## src/rtl/throw_xpos.sv

```systemverilog
// throw_xpos: horizontal trajectory and throw-termination stage.
// Launches a projectile on a throw request and steps its X position once per
// physics tick. It watches the Y position from the vertical generator to
// detect a target hit, landing or screen exit, and holds end_throw until the
// vertical generator has brought Y back to the ground line.
// Optional feature: define THROW_WIND_EN to add a signed 4-bit 'wind' input.
// Wind is added to the launch speed and the sum is clamped to 1..31.
module throw_xpos #(
    parameter int X_START_LEFT  = 100,
    parameter int X_START_RIGHT = 900,
    parameter int SCREEN_W      = 1024,
    parameter int GROUND_Y      = 768,
    parameter int TICK_DIV      = 100000,
    parameter int TARGET_W      = 64,
    parameter int TARGET_H      = 64
) (
    input  logic              clk60MHz,
    input  logic              rst,
    input  logic              in_throw_flag,
    input  logic              throw_flag,
    input  logic [4:0]        power,
`ifdef THROW_WIND_EN
    input  logic signed [3:0] wind,
`endif
    input  logic [11:0]       ypos_prebuff,
    input  logic [11:0]       target_xpos,
    input  logic [11:0]       target_ypos,
    output logic [11:0]       xpos_prebuff,
    output logic              end_throw,
    output logic              hit,
    output logic              busy
);

    localparam int CNT_W = (TICK_DIV > 1) ? $clog2(TICK_DIV) : 1;
    localparam logic [CNT_W-1:0] TICK_LAST = CNT_W'(TICK_DIV - 1);
    localparam logic [CNT_W-1:0] CNT_ONE   = CNT_W'(1);

    typedef enum logic [1:0] {
        IDLE = 2'd0,
        FLY  = 2'd1,
        DONE = 2'd2
    } state_t;

    state_t           state;
    logic [CNT_W-1:0] tick_cnt;
    logic             dir_left;
    logic [4:0]       speed;

    // Launch speed: a power of zero would never move, so it counts as 1.
    logic [4:0] base_speed;
    logic [4:0] launch_speed;
    assign base_speed = (power == 5'd0) ? 5'd1 : power;

`ifdef THROW_WIND_EN
    // Wind is added to the launch speed. The result is clamped so the
    // projectile always moves and never exceeds the 5-bit speed range.
    logic signed [6:0] wind_sum;
    assign wind_sum = $signed({2'b00, base_speed}) + $signed({{3{wind[3]}}, wind});
    assign launch_speed = (wind_sum < 7'sd1)  ? 5'd1  :
                          (wind_sum > 7'sd31) ? 5'd31 : wind_sum[4:0];
`else
    assign launch_speed = base_speed;
`endif

    // All comparisons use 13 bits, so target edges near 4095 cannot wrap.
    logic [12:0] x13;
    logic [12:0] y13;
    logic [12:0] tx13;
    logic [12:0] ty13;
    logic [12:0] spd13;
    logic [12:0] x_right;
    logic [11:0] x_left;
    logic        target_hit;
    logic        grounded;
    logic        tick;
    logic        exit_right;
    logic        exit_left;

    assign x13     = {1'b0, xpos_prebuff};
    assign y13     = {1'b0, ypos_prebuff};
    assign tx13    = {1'b0, target_xpos};
    assign ty13    = {1'b0, target_ypos};
    assign spd13   = {8'd0, speed};
    assign x_right = x13 + spd13;
    assign x_left  = xpos_prebuff - {7'd0, speed};

    assign target_hit = (x13 >= tx13) && (x13 < tx13 + 13'(TARGET_W)) &&
                        (y13 >= ty13) && (y13 < ty13 + 13'(TARGET_H));
    assign grounded   = ypos_prebuff > 12'(GROUND_Y);
    assign tick       = (tick_cnt == TICK_LAST);
    assign exit_right = x_right >= 13'(SCREEN_W);
    assign exit_left  = x13 < spd13;

    // Throw state machine. All outputs are registered here. During flight,
    // the priority of the termination checks is hit, then ground, then exit.
    always_ff @(posedge clk60MHz or posedge rst) begin
        if (rst) begin
            state        <= IDLE;
            xpos_prebuff <= 12'(X_START_LEFT);
            end_throw    <= 1'b0;
            hit          <= 1'b0;
            busy         <= 1'b0;
            tick_cnt     <= '0;
            dir_left     <= 1'b0;
            speed        <= 5'd1;
        end else begin
            hit <= 1'b0;
            case (state)
                IDLE: begin
                    if (in_throw_flag || throw_flag) begin
                        dir_left     <= !in_throw_flag;
                        xpos_prebuff <= in_throw_flag ? 12'(X_START_LEFT) : 12'(X_START_RIGHT);
                        speed        <= launch_speed;
                        tick_cnt     <= '0;
                        busy         <= 1'b1;
                        state        <= FLY;
                    end
                end
                FLY: begin
                    tick_cnt <= tick ? '0 : tick_cnt + CNT_ONE;
                    if (target_hit) begin
                        hit       <= 1'b1;
                        end_throw <= 1'b1;
                        state     <= DONE;
                    end else if (grounded) begin
                        end_throw <= 1'b1;
                        state     <= DONE;
                    end else if (tick) begin
                        if (!dir_left) begin
                            if (exit_right) begin
                                xpos_prebuff <= 12'(SCREEN_W - 1);
                                end_throw    <= 1'b1;
                                state        <= DONE;
                            end else begin
                                xpos_prebuff <= x_right[11:0];
                            end
                        end else begin
                            if (exit_left) begin
                                xpos_prebuff <= 12'd0;
                                end_throw    <= 1'b1;
                                state        <= DONE;
                            end else begin
                                xpos_prebuff <= x_left;
                            end
                        end
                    end
                end
                DONE: begin
                    if (ypos_prebuff == 12'(GROUND_Y)) begin
                        end_throw <= 1'b0;
                        busy      <= 1'b0;
                        tick_cnt  <= '0;
                        state     <= IDLE;
                    end
                end
                default: begin
                    end_throw <= 1'b0;
                    busy      <= 1'b0;
                    state     <= IDLE;
                end
            endcase
        end
    end

endmodule

```

## config.mk

```make
export PLATFORM = ihp-sg13g2
export DESIGN_NAME = throw_xpos
export DESIGN_NICKNAME = d
export VERILOG_FILES = /design/src/rtl/throw_xpos.sv
export SDC_FILE = /design/constraint.sdc
export NUM_CORES = 1
export LEC_CHECK = 0
export BUFFER_PORTS_ARGS = -buffer_cell sg13g2_buf_2
export CORE_MARGIN = 20
export CORE_UTILIZATION = 45
export DETAILED_ROUTE_END_ITERATION = 12
export GPL_ROUTABILITY_DRIVEN = 0
export PLACE_DENSITY = 0.67
export SYNTH_ARGS = -nofsm -noshare
export SYNTH_HDL_FRONTEND = slang
export SYNTH_SLANG_ARGS = --single-unit
```

## constraint.sdc

```tcl
create_clock -name clk60MHz -period 1.6 [get_ports clk60MHz]
set_input_delay 0.24 -clock clk60MHz [delete_from_list [all_inputs] [get_ports clk60MHz]]
set_output_delay 0.24 -clock clk60MHz [all_outputs]
set_load 0.005 [all_outputs]
```

==> impl_metrics.json, run 1 <==
{
  "hold_viol": 0,
  "nWellTaps": 0,
  "synth.avg_cell_area_sq_um": 12.6,
  "leakagePower_nw": 411,
  "synthToLayoutAreaGrowth_pct": 21.7,
  "crit_family": "buffers and inverters",
  "antenna_found_initial": 0,
  "fillCellCount": 858,
  "clock_latency_ns": 0.24,
  "synthMuxAreaShare_pct": 2.23,
  "synth.ff_latch_count": 40,
  "setup.worst_path.class": "reg2reg",
  "netlist_area_sq_mm": 0.00652,
  "drv_fanout": 0,
  "dominantRegCellSynth": "dfrbpq_1",
  "drc": 0,
  "yosysSeqAreaShare_pct": 30.1,
  "wl_metal3_um": 6070,
  "max_slew.worst_pin.slew_ns": 0.279,
  "die_w_um": 160,
  "postPlaceCellArea_sq_mm": 0.00766,
  "synth_compound_area_share_pct": 21.0,
  "cap_violations": 0,
  "cts_made_buffers": 9,
  "synth_comb_area_leader": "simple AND/OR/NAND/NOR gates",
  "fin_skew_ns": 0.00699,
  "grt_pass1_wl_um": 24500,
  "crit_arrival_ns": 1.81,
  "vias": 4109,
  "synth.top_cell.area_share_pct": 30.1,
  "grt_use_total_pct": 8.01,
  "p_per_area_mw_per_mm2": 576,
  "drive_gt1_share_pct": 15.9,
  "max_stage_delay_ns": 0.22,
  "antennaDiodeCount": 0,
  "violations": "negative setup slack",
  "postCtsHoldBufs": 0,
  "clk_path_buf_depth": 2,
  "wl_metal4_um": 621,
  "cp.required_ns": 1.72,
  "critPathLaunchType": "flop",
  "finalCritPeriodShare_pct": 106,
  "ys_warn_count": 1,
  "fp.dieArea_sq_mm": 0.0257,
  "cp_cell_sequence": "buf_1, nand2b_1, a221oi_1, nor3_2, a221oi_1, buf_2, nor2_2, buf_2, nand4_1, buf_1, nand3_1, a21oi_1, mux2_1",
  "ys_top_cells_by_area": "dfrbpq_1 (30%), o21ai_1 (8.2%), nor2_1 (6.3%), nand2_1 (5.5%), nand2b_1 (4.0%)",
  "place_hpwl_um": 12000,
  "worst-path-buf-inv": 4,
  "rows": 31,
  "core_region_area_sq_mm": 0.0141,
  "wire_per_inst_um": 21.8,
  "crit_fanout": 8,
  "first_global_vias": 4140,
  "synth_common_cells": "o21ai_1 (59), nor2_1 (57), nand2_1 (49)",
  "yosysUniqueCellTypes": 33,
  "drtPass1Iterations": 4,
  "synth_most_common_cell": "o21ai_1",
  "htree_levels": 3,
  "hold_class": "in2reg",
  "wl_metal2_um": 8260,
  "setup_slack_ns": -0.0957,
  "design_area_sq_mm": 0.00793,
  "io-pin-count": 60,
  "status": "complete, but fails checks",
  "rsz0062_at_grt": "true",
  "syn_nets": 561,
  "cts_tree": "done",
  "peakVddDrop_mv": 8.55,
  "wirelength_um": 15000,
  "dp.cells": 668,
  "drt-initial-drc-count": 236,
  "fmaxAchievable_mhz": 590,
  "clkTransAtPathRegs_ns": 0.04,
  "fin_crit_ns": 1.70,
  "cts_sinks": 40,
  "stdcell_count": 687,
  "vias_per_cell": 5.98,
  "synth-simple-area-share_pct": 32.8,
  "cts-root-buf": "buf_4",
  "max_slew_margin_pct": 88.9,
  "grt_max_degree": 9,
  "maxSlewViolCount": 0,
  "synth_area_leader_cell": "dfrbpq_1",
  "initial_utilization_pct": 46.4,
  "finalSetupViolCount": 12,
  "synth_xor_area_share_pct": 5.79,
  "grt-ovfl-total": 0,
  "cpMaxStageDelayCell": "a221oi_1",
  "portBuffers": 59,
  "die_height_um": 160,
  "worstSetupEndpointType": "flop",
  "postSynthCellCount": 516,
  "antenna_left": 0,
  "nets": 734
}
## logic make-up (layout without fill, tap and decap cells)
kind of cell / after synthesis / count (layout)
AO/OA/AOI/OAI: 133 / 133
XOR/XNOR: 26 / 26
buffers and inverters: 66 / 237
flip-flops: 40 / 40
multiplexers: 8 / 8
AND/OR/NAND/NOR: 243 / 243
## layout make-up
| class | count | area (sq um) | area share (%) |
|---|---|---|---|
| sequential | 40 | 1960 | 24.8 |
| clock buffer | 9 | 131 | 1.65 |
| multi-input combinational | 410 | 4100 | 51.7 |
| timing repair buffer | 195 | 1560 | 19.7 |
| inverter | 33 | 180 | 2.26 |
## flip-flops by register name, indices dropped and copies added (netlist names)
name,flops
tick_cnt,17
busy,1
xpos_prebuff,12
speed,5
dir_left,1
state,2
hit,1
end_throw,1
## timing repair
item                                   CTS  global route
setup endpoints to repair               16            20
setup buffers                            1             9
resized for setup                        8             8
endpoints found under the hold margin    0             0
pin swaps                                3             7
## path summary, 6_finish.rpt
check	from	end	slack (ns)	cells past startpoint
max in group asynchronous	rst	tick_cnt[9]	0.80	4
worst min-delay path	power[4]	speed[4]	0.18	3
worst min register to register	tick_cnt[3]	tick_cnt[3]	0.30	1
worst max-delay path	xpos_prebuff[1]	xpos_prebuff[10]	-0.1	13
worst max register to register	xpos_prebuff[1]	xpos_prebuff[10]	-0.1	13
min in group asynchronous	rst	tick_cnt[0]	0.36	2
## placed cells by master (no fill, tap or decap), types with 3 or more instances in the layout
master and count:
nor3_2 3, o21ai_1 59, nor3_1 15, a22oi_1 16
and4_1 7, a21o_1 17, buf_1 116, nand2b_1 29
and2_1 14, a21oi_1 23, inv_1 33, nand2_1 47
xnor2_1 16, or2_1 5, nand4_1 6, and3_1 4
xor2_1 10, buf_2 79, mux2_1 8, a21oi_2 6
dfrbpq_1 38, nor2_1 57, nand3_1 17, a221oi_1 12
nor4_1 11, buf_4 9, nor2b_1 15
## power by group
group / switching, mW / total (mW) / internal [mW]
registers: 0.150 / 1.84 / 1.69
clock network: 0.236 / 0.442 / 0.206
logic: 1.28 / 2.29 / 1.01
total: 1.66 / 4.57 / 2.90
## worst min-delay path, stage by stage
cell	delay [ns]
buf_2	0.06
nand2_1	0.04
o21ai_1	0.04
## stage by stage
step / util, % / hold WS, ns / setup TNS (ns) / setup WS (ns) / power, mW
6_report: 56.4 / 0.176 / -0.628 / -0.0957 / 4.57
5_1_grt: 56.4 / 0.158 / -2.48 / -0.193 / 4.88
4_1_cts: 55.7 / 0.167 / -0.374 / -0.0556 / 4.52
3_5_place_dp: 54.5 / 0.289 / -2.10 / -0.173 / 4.03
3_3_place_gp: 54.5 / 0.286 / -1.72 / -0.144 / 3.98
2_1_floorplan: - / 0.268 / 0 / 0.000749 / 3.31
## metal layers
| layer | GRT usage (%) | share of wire, % |
|---|---|---|
| Metal2 | 21.4 | 55 |
| Metal3 | 11.8 | 41 |
| Metal4 | 0 | 4.2 |
| Metal5 | 0 | 0 |
(Power assumes the default switching activity.)
==> run 2: changes to the inputs <==
Settings changed: CORE_UTILIZATION 45 to 53, PLACE_DENSITY 0.67 to 0.77.
==> run 2 against run 1 <==
Compared with the run above:
- the flow still finishes with violations (negative setup slack)
- final area rose by 0.73%
- sequential power barely moved
- sequential cell count did not move
- maximum frequency fell by 0.31%
- first-iteration DRC count rose by 22%
- sequential share of layout area fell by 0.18 points
- highest routed layer unchanged
- worst setup slack got worse by 0.0053 ns
- wire length rose by 1.6%
- clock power fell by 2%
- critical endpoint is now xpos_prebuff[5]
- global-route usage rose by 1.3 points
==> impl_metrics.json, run 2 (same netlist as run 1, synthesis figures left out) <==
{
  "die_height_um": 151,
  "power_mw": 4.64,
  "wl_metal4_um": 842,
  "p_per_area_mw_per_mm2": 580,
  "fin_crit_ns": 1.70,
  "vias": 4149,
  "maxSlewViolCount": 0,
  "wirelength_um": 15200,
  "finalSetupViolCount": 12,
  "whs_ns": 0.186,
  "setup_slack_ns": -0.101,
  "portBuffers": 59,
  "nWellTaps": 0,
  "vias_per_cell": 6.03,
  "drt-initial-drc-count": 288,
  "htree_levels": 3,
  "drtPass1Iterations": 4,
  "core_region_area_sq_mm": 0.0117,
  "io-pin-count": 60,
  "top_regs": "tick_cnt x17, xpos_prebuff x12, speed x5",
  "r2r_setup_slack_ns": -0.10,
  "violations": "negative setup slack",
  "cp.required_ns": 1.70,
  "peakVddDrop_mv": 9.35,
  "wl_metal3_um": 5910,
  "clkTransAtPathRegs_ns": 0.04,
  "largest_reg_flops": 17,
  "rr_worst_depth": 12,
  "worstHoldPathCells": 3,
  "drc": 0,
  "r2r-start": "xpos_prebuff[1]",
  "nets": 735,
  "crit_fanout": 8,
  "synthToLayoutAreaGrowth_pct": 22.5,
  "max_slew_margin_pct": 90.3,
  "place_hpwl_um": 12200,
  "worstSetupEndpointType": "flop",
  "wl_metal2_um": 8450,
  "finish.utilization_pct": 68.4,
  "hold_class": "in2reg",
  "crit_arrival_ns": 1.80,
  "grt_use_total_pct": 9.34,
  "grt_pass1_wl_um": 24500,
  "rows": 28,
  "antennaDiodeCount": 0,
  "cts_sinks": 40,
  "hold_viol": 0,
  "max_slew.worst_pin.slew_ns": 0.244,
  "rsz0062_at_grt": "true",
  "clk_path_buf_depth": 2,
  "final_cell_mix": "buf_1 (117), buf_2 (76), o21ai_1 (59)",
  "clock_latency_ns": 0.23,
  "design_area_sq_mm": 0.00799,
  "drv_fanout": 0,
  "layout_commonest_cell": "buf_1",
  "leakagePower_nw": 267,
  "cap_violations": 0,
  "drive_gt1_share_pct": 16.3,
  "antenna_left": 0,
  "die_w_um": 151,
  "finalCritPeriodShare_pct": 106,
  "cts-root-buf": "buf_4",
  "status": "complete, but fails checks",
  "wire_per_inst_um": 22.1,
  "largest_register": "tick_cnt",
  "cts_made_buffers": 9,
  "fp.dieArea_sq_mm": 0.0228,
  "r2r_end": "xpos_prebuff[5]",
  "setup.worst_path.class": "reg2reg",
  "grt_max_degree": 9,
  "cts_tree": "done",
  "min_from": "power[3]",
  "antenna_found_initial": 0,
  "fin_skew_ns": 0.00370,
  "holdPathEnd": "speed[3]",
  "postPlaceCellArea_sq_mm": 0.00761,
  "first_global_vias": 4092,
  "fmaxAchievable_mhz": 588,
  "critPathLaunchType": "flop",
  "initial_utilization_pct": 55.8,
  "grt-ovfl-total": 0
}
-- run 2: critical path, cell delays in order (launching register included) --
cell      delay, ns
dfrbpq_2       0.20
buf_1          0.10
buf_8          0.09
nand2b_1       0.06
a221oi_1       0.23
nor3_2         0.08
a221oi_1       0.11
buf_2          0.14
nor2_2         0.07
buf_1          0.09
mux2_1         0.12
a221oi_1       0.16
a21oi_1        0.11
-- run 2: report_power, final --
group	internal, mW	switching [mW]
sequential	1.69	0.158
clock	0.206	0.227
combinational	1.04	1.32
total	2.93	1.70
-- run 2: what timing repair did --
action | 4_1_cts | 5_1_grt
setup buffers | 6 | 12
resized for setup | 13 | 11
pin swaps | 11 | 20
setup endpoints to repair | 17 | 19
hold buffers | 0 | 0
-- run 2: stage by stage --
step / instances / setup TNS [ns] / worst slack (ns)
floorplan: 516 / 0 / 0.000749
global placement: 662 / -1.54 / -0.148
detailed placement: 662 / -2.34 / -0.228
CTS: 676 / -0.274 / -0.0426
global route: 688 / -2.63 / -0.203
finish: 688 / -0.583 / -0.101
-- run 2: area by class of cell --
cell class / count / area (sq um)
fill: 632 / 3700
clock buffer: 9 / 131
sequential: 40 / 1960
inverter: 33 / 180
timing repair buffer: 196 / 1590
multi-input combinational: 410 / 4120
-- run 2: routing by layer --
metal,global-route usage (%),vias up,share of wire (%)
Metal2,24.7,1845,56
Metal3,13.7,140,39
Metal4,0.349,0,5.5
Metal1,-,2164,-
Metal5,0,-,0
-- run 2: worst max path at each step --
stage / depth (start not counted) / slack [ns] / endpoint / start
floorplan: 11 / 0.0007 / xpos_prebuff[8] / target_ypos[8]
global placement: 13 / -0.15 / xpos_prebuff[4] / target_xpos[1]
detailed placement: 14 / -0.23 / xpos_prebuff[4] / target_xpos[0]
CTS: 12 / -0.04 / xpos_prebuff[7] / xpos_prebuff[1]
global route: 12 / -0.20 / xpos_prebuff[7] / xpos_prebuff[1]
finish: 12 / -0.10 / xpos_prebuff[5] / xpos_prebuff[1]
==> run 3: changes to the inputs <==
Settings changed: RECOVER_POWER set to 50.
==> run 3 against run 2 <==
Compared with the run above:
- the flow still finishes with violations (negative setup slack)
- worst hold slack is essentially flat
- sequential cell count is the same
- combinational power is essentially flat
- wire length is essentially flat
- sequential power is essentially flat
- global-route usage is the same
- clock skew is essentially flat
- clock power is essentially flat
- utilization shrank 0.062 points
- cell count is the same
- highest routed layer is now Metal5
==> impl_metrics.json, run 3 (same netlist as run 1, synthesis figures left out) <==
{
  "wl_metal3_um": 5910,
  "nWellTaps": 0,
  "drtPass1Iterations": 4,
  "setup.worst_path.class": "reg2reg",
  "fp.dieArea_sq_mm": 0.0228,
  "r2r_end": "xpos_prebuff[5]",
  "cts_tree": "done",
  "htree_levels": 3,
  "hold_class": "in2reg",
  "grt_use_total_pct": 9.34,
  "violations": "negative setup slack",
  "clkPwrFrac_pct": 9.4,
  "layout_commonest_cell": "buf_1",
  "crit_arrival_ns": 1.82,
  "clkTransAtPathRegs_ns": 0.04,
  "max_slew_margin_pct": 89.9,
  "nets": 735,
  "min_from": "power[3]",
  "peakVddDrop_mv": 9.38,
  "cts_made_buffers": 9,
  "rsz0062_at_grt": "true",
  "max_slew.worst_pin.slew_ns": 0.255,
  "drc": 0,
  "status": "complete, but fails checks",
  "first_global_vias": 4092,
  "fin_skew_ns": 0.00397,
  "p_int_mw": 2.93,
  "cts-root-buf": "buf_4",
  "worstSetupEndpointType": "flop",
  "postCtsHoldBufs": 0,
  "vias": 4142,
  "finalSetupViolCount": 15,
  "grt_pass1_wl_um": 24500,
  "synthToLayoutAreaGrowth_pct": 22.4,
  "r2r-start": "xpos_prebuff[1]",
  "clock_latency_ns": 0.23,
  "grt-ovfl-total": 0,
  "power_mw": 4.64,
  "wl_metal4_um": 684,
  "antenna_found_initial": 0,
  "finalCritPeriodShare_pct": 107,
  "antenna_left": 0,
  "leakagePower_nw": 267,
  "cap_violations": 0,
  "crit_fanout": 8,
  "p_seq_share_pct": 39.8,
  "wirelength_um": 15200,
  "drive_gt1_share_pct": 15.7,
  "stdcell_count": 688,
  "finish.utilization_pct": 68.3,
  "p_per_area_mw_per_mm2": 581,
  "antennaDiodeCount": 0,
  "tns_ns": -0.677,
  "fmaxAchievable_mhz": 583,
  "die_w_um": 151,
  "r2r_setup_slack_ns": -0.11,
  "wire_per_inst_um": 22.1,
  "top_regs": "tick_cnt x17, xpos_prebuff x12, speed x5",
  "portBuffers": 59,
  "cp.required_ns": 1.70,
  "largest_register": "tick_cnt",
  "final_cell_mix": "buf_1 (121), buf_2 (72), o21ai_1 (59)",
  "holdPathEnd": "speed[3]",
  "place_hpwl_um": 12200,
  "largest_reg_flops": 17,
  "drv_fanout": 0,
  "comb_power_share_pct": 50.9,
  "swShare_pct": 36.8,
  "initial_utilization_pct": 55.8,
  "setup_slack_ns": -0.114,
  "die_height_um": 151,
  "worstHoldPathCells": 3,
  "grt_max_degree": 9,
  "rr_worst_depth": 12,
  "critPathLaunchType": "flop",
  "cts_sinks": 40,
  "maxSlewViolCount": 0,
  "clk_path_buf_depth": 2,
  "hold_viol": 0,
  "vias_per_cell": 6.02,
  "core_region_area_sq_mm": 0.0117,
  "io-pin-count": 60,
  "drt-initial-drc-count": 295,
  "fillCellCount": 634,
  "fin_crit_ns": 1.71,
  "dp.cells": 662,
  "rows": 28,
  "wl_metal2_um": 8610,
  "topRoutingLayerUsed": "Metal5",
  "power.switching_mw": 1.71
}
run 3: changes by cell type in the layout (fill, tap and decap cells not counted):
| cell | delta |
|---|---|
| buf_1 | +4 |
| buf_2 | -4 |
run 3: through the flow:
step / hold WS [ns] / instance area [sq um] / setup slack [ns]
floorplan: 0.268 / 6540 / 0.000749
global placement: 0.285 / 7610 / -0.148
detailed placement: 0.295 / 7610 / -0.228
CTS: 0.169 / 7840 / -0.0426
global route: 0.163 / 7980 / -0.203
finish: 0.186 / 7980 / -0.114
run 3: power groups by stage:
| stage | sequential (mW) | combinational, mW | clock [mW] |
|---|---|---|---|
| after CTS | 1.84 | 2.24 | 0.440 |
| after global placement | 1.84 | 2.08 | 0 |
| final | 1.84 | 2.36 | 0.434 |
| after floorplan | 1.78 | 1.53 | 0 |
| after global routing | 1.87 | 2.58 | 0.475 |
| after detailed placement | 1.86 | 2.17 | 0 |
run 3: metal layers:
| metal | GRT usage [%] | up-vias |
|---|---|---|
| Metal4 | 0.349 | 2 |
| Metal3 | 13.7 | 130 |
| Metal5 | 0 | - |
| Metal1 | - | 2163 |
| Metal2 | 24.7 | 1847 |
run 3: layout make-up:
cell class              count  area, sq um  share of cell area [%]
multi-input cells         410         4120                    51.7
clock buffers               9          131                    1.64
flip-flops and latches     40         1960                    24.6
repair buffers            196         1580                    19.8
inverters                  33          180                    2.25
run 3: how the worst max path moves through the flow:
| stage | startpoint | endpoint | slack [ns] |
|---|---|---|---|
| floorplan | target_ypos[8] | xpos_prebuff[8] | 0.0007 |
| finish | xpos_prebuff[1] | xpos_prebuff[5] | -0.11 |
| detailed placement | target_xpos[0] | xpos_prebuff[4] | -0.23 |
| global placement | target_xpos[1] | xpos_prebuff[4] | -0.15 |
| global route | xpos_prebuff[1] | xpos_prebuff[7] | -0.20 |
| CTS | xpos_prebuff[1] | xpos_prebuff[7] | -0.04 |
run 3: timing repair:
| item | CTS | global route |
|---|---|---|
| gates resized for setup | 13 | 11 |
| setup buffers | 6 | 12 |
| setup endpoints to repair | 17 | 19 |
| hold endpoints to repair | 0 | 0 |
| pin swaps | 11 | 20 |
run 3: critical path: stages, from the launching register on:
cell,delay [ns]
dfrbpq_2,0.20
buf_1,0.10
buf_8,0.09
nand2b_1,0.06
a221oi_1,0.23
nor3_2,0.08
a221oi_1,0.11
buf_2,0.14
nor2_2,0.07
buf_1,0.09
mux2_1,0.12
a221oi_1,0.16
a21oi_1,0.11
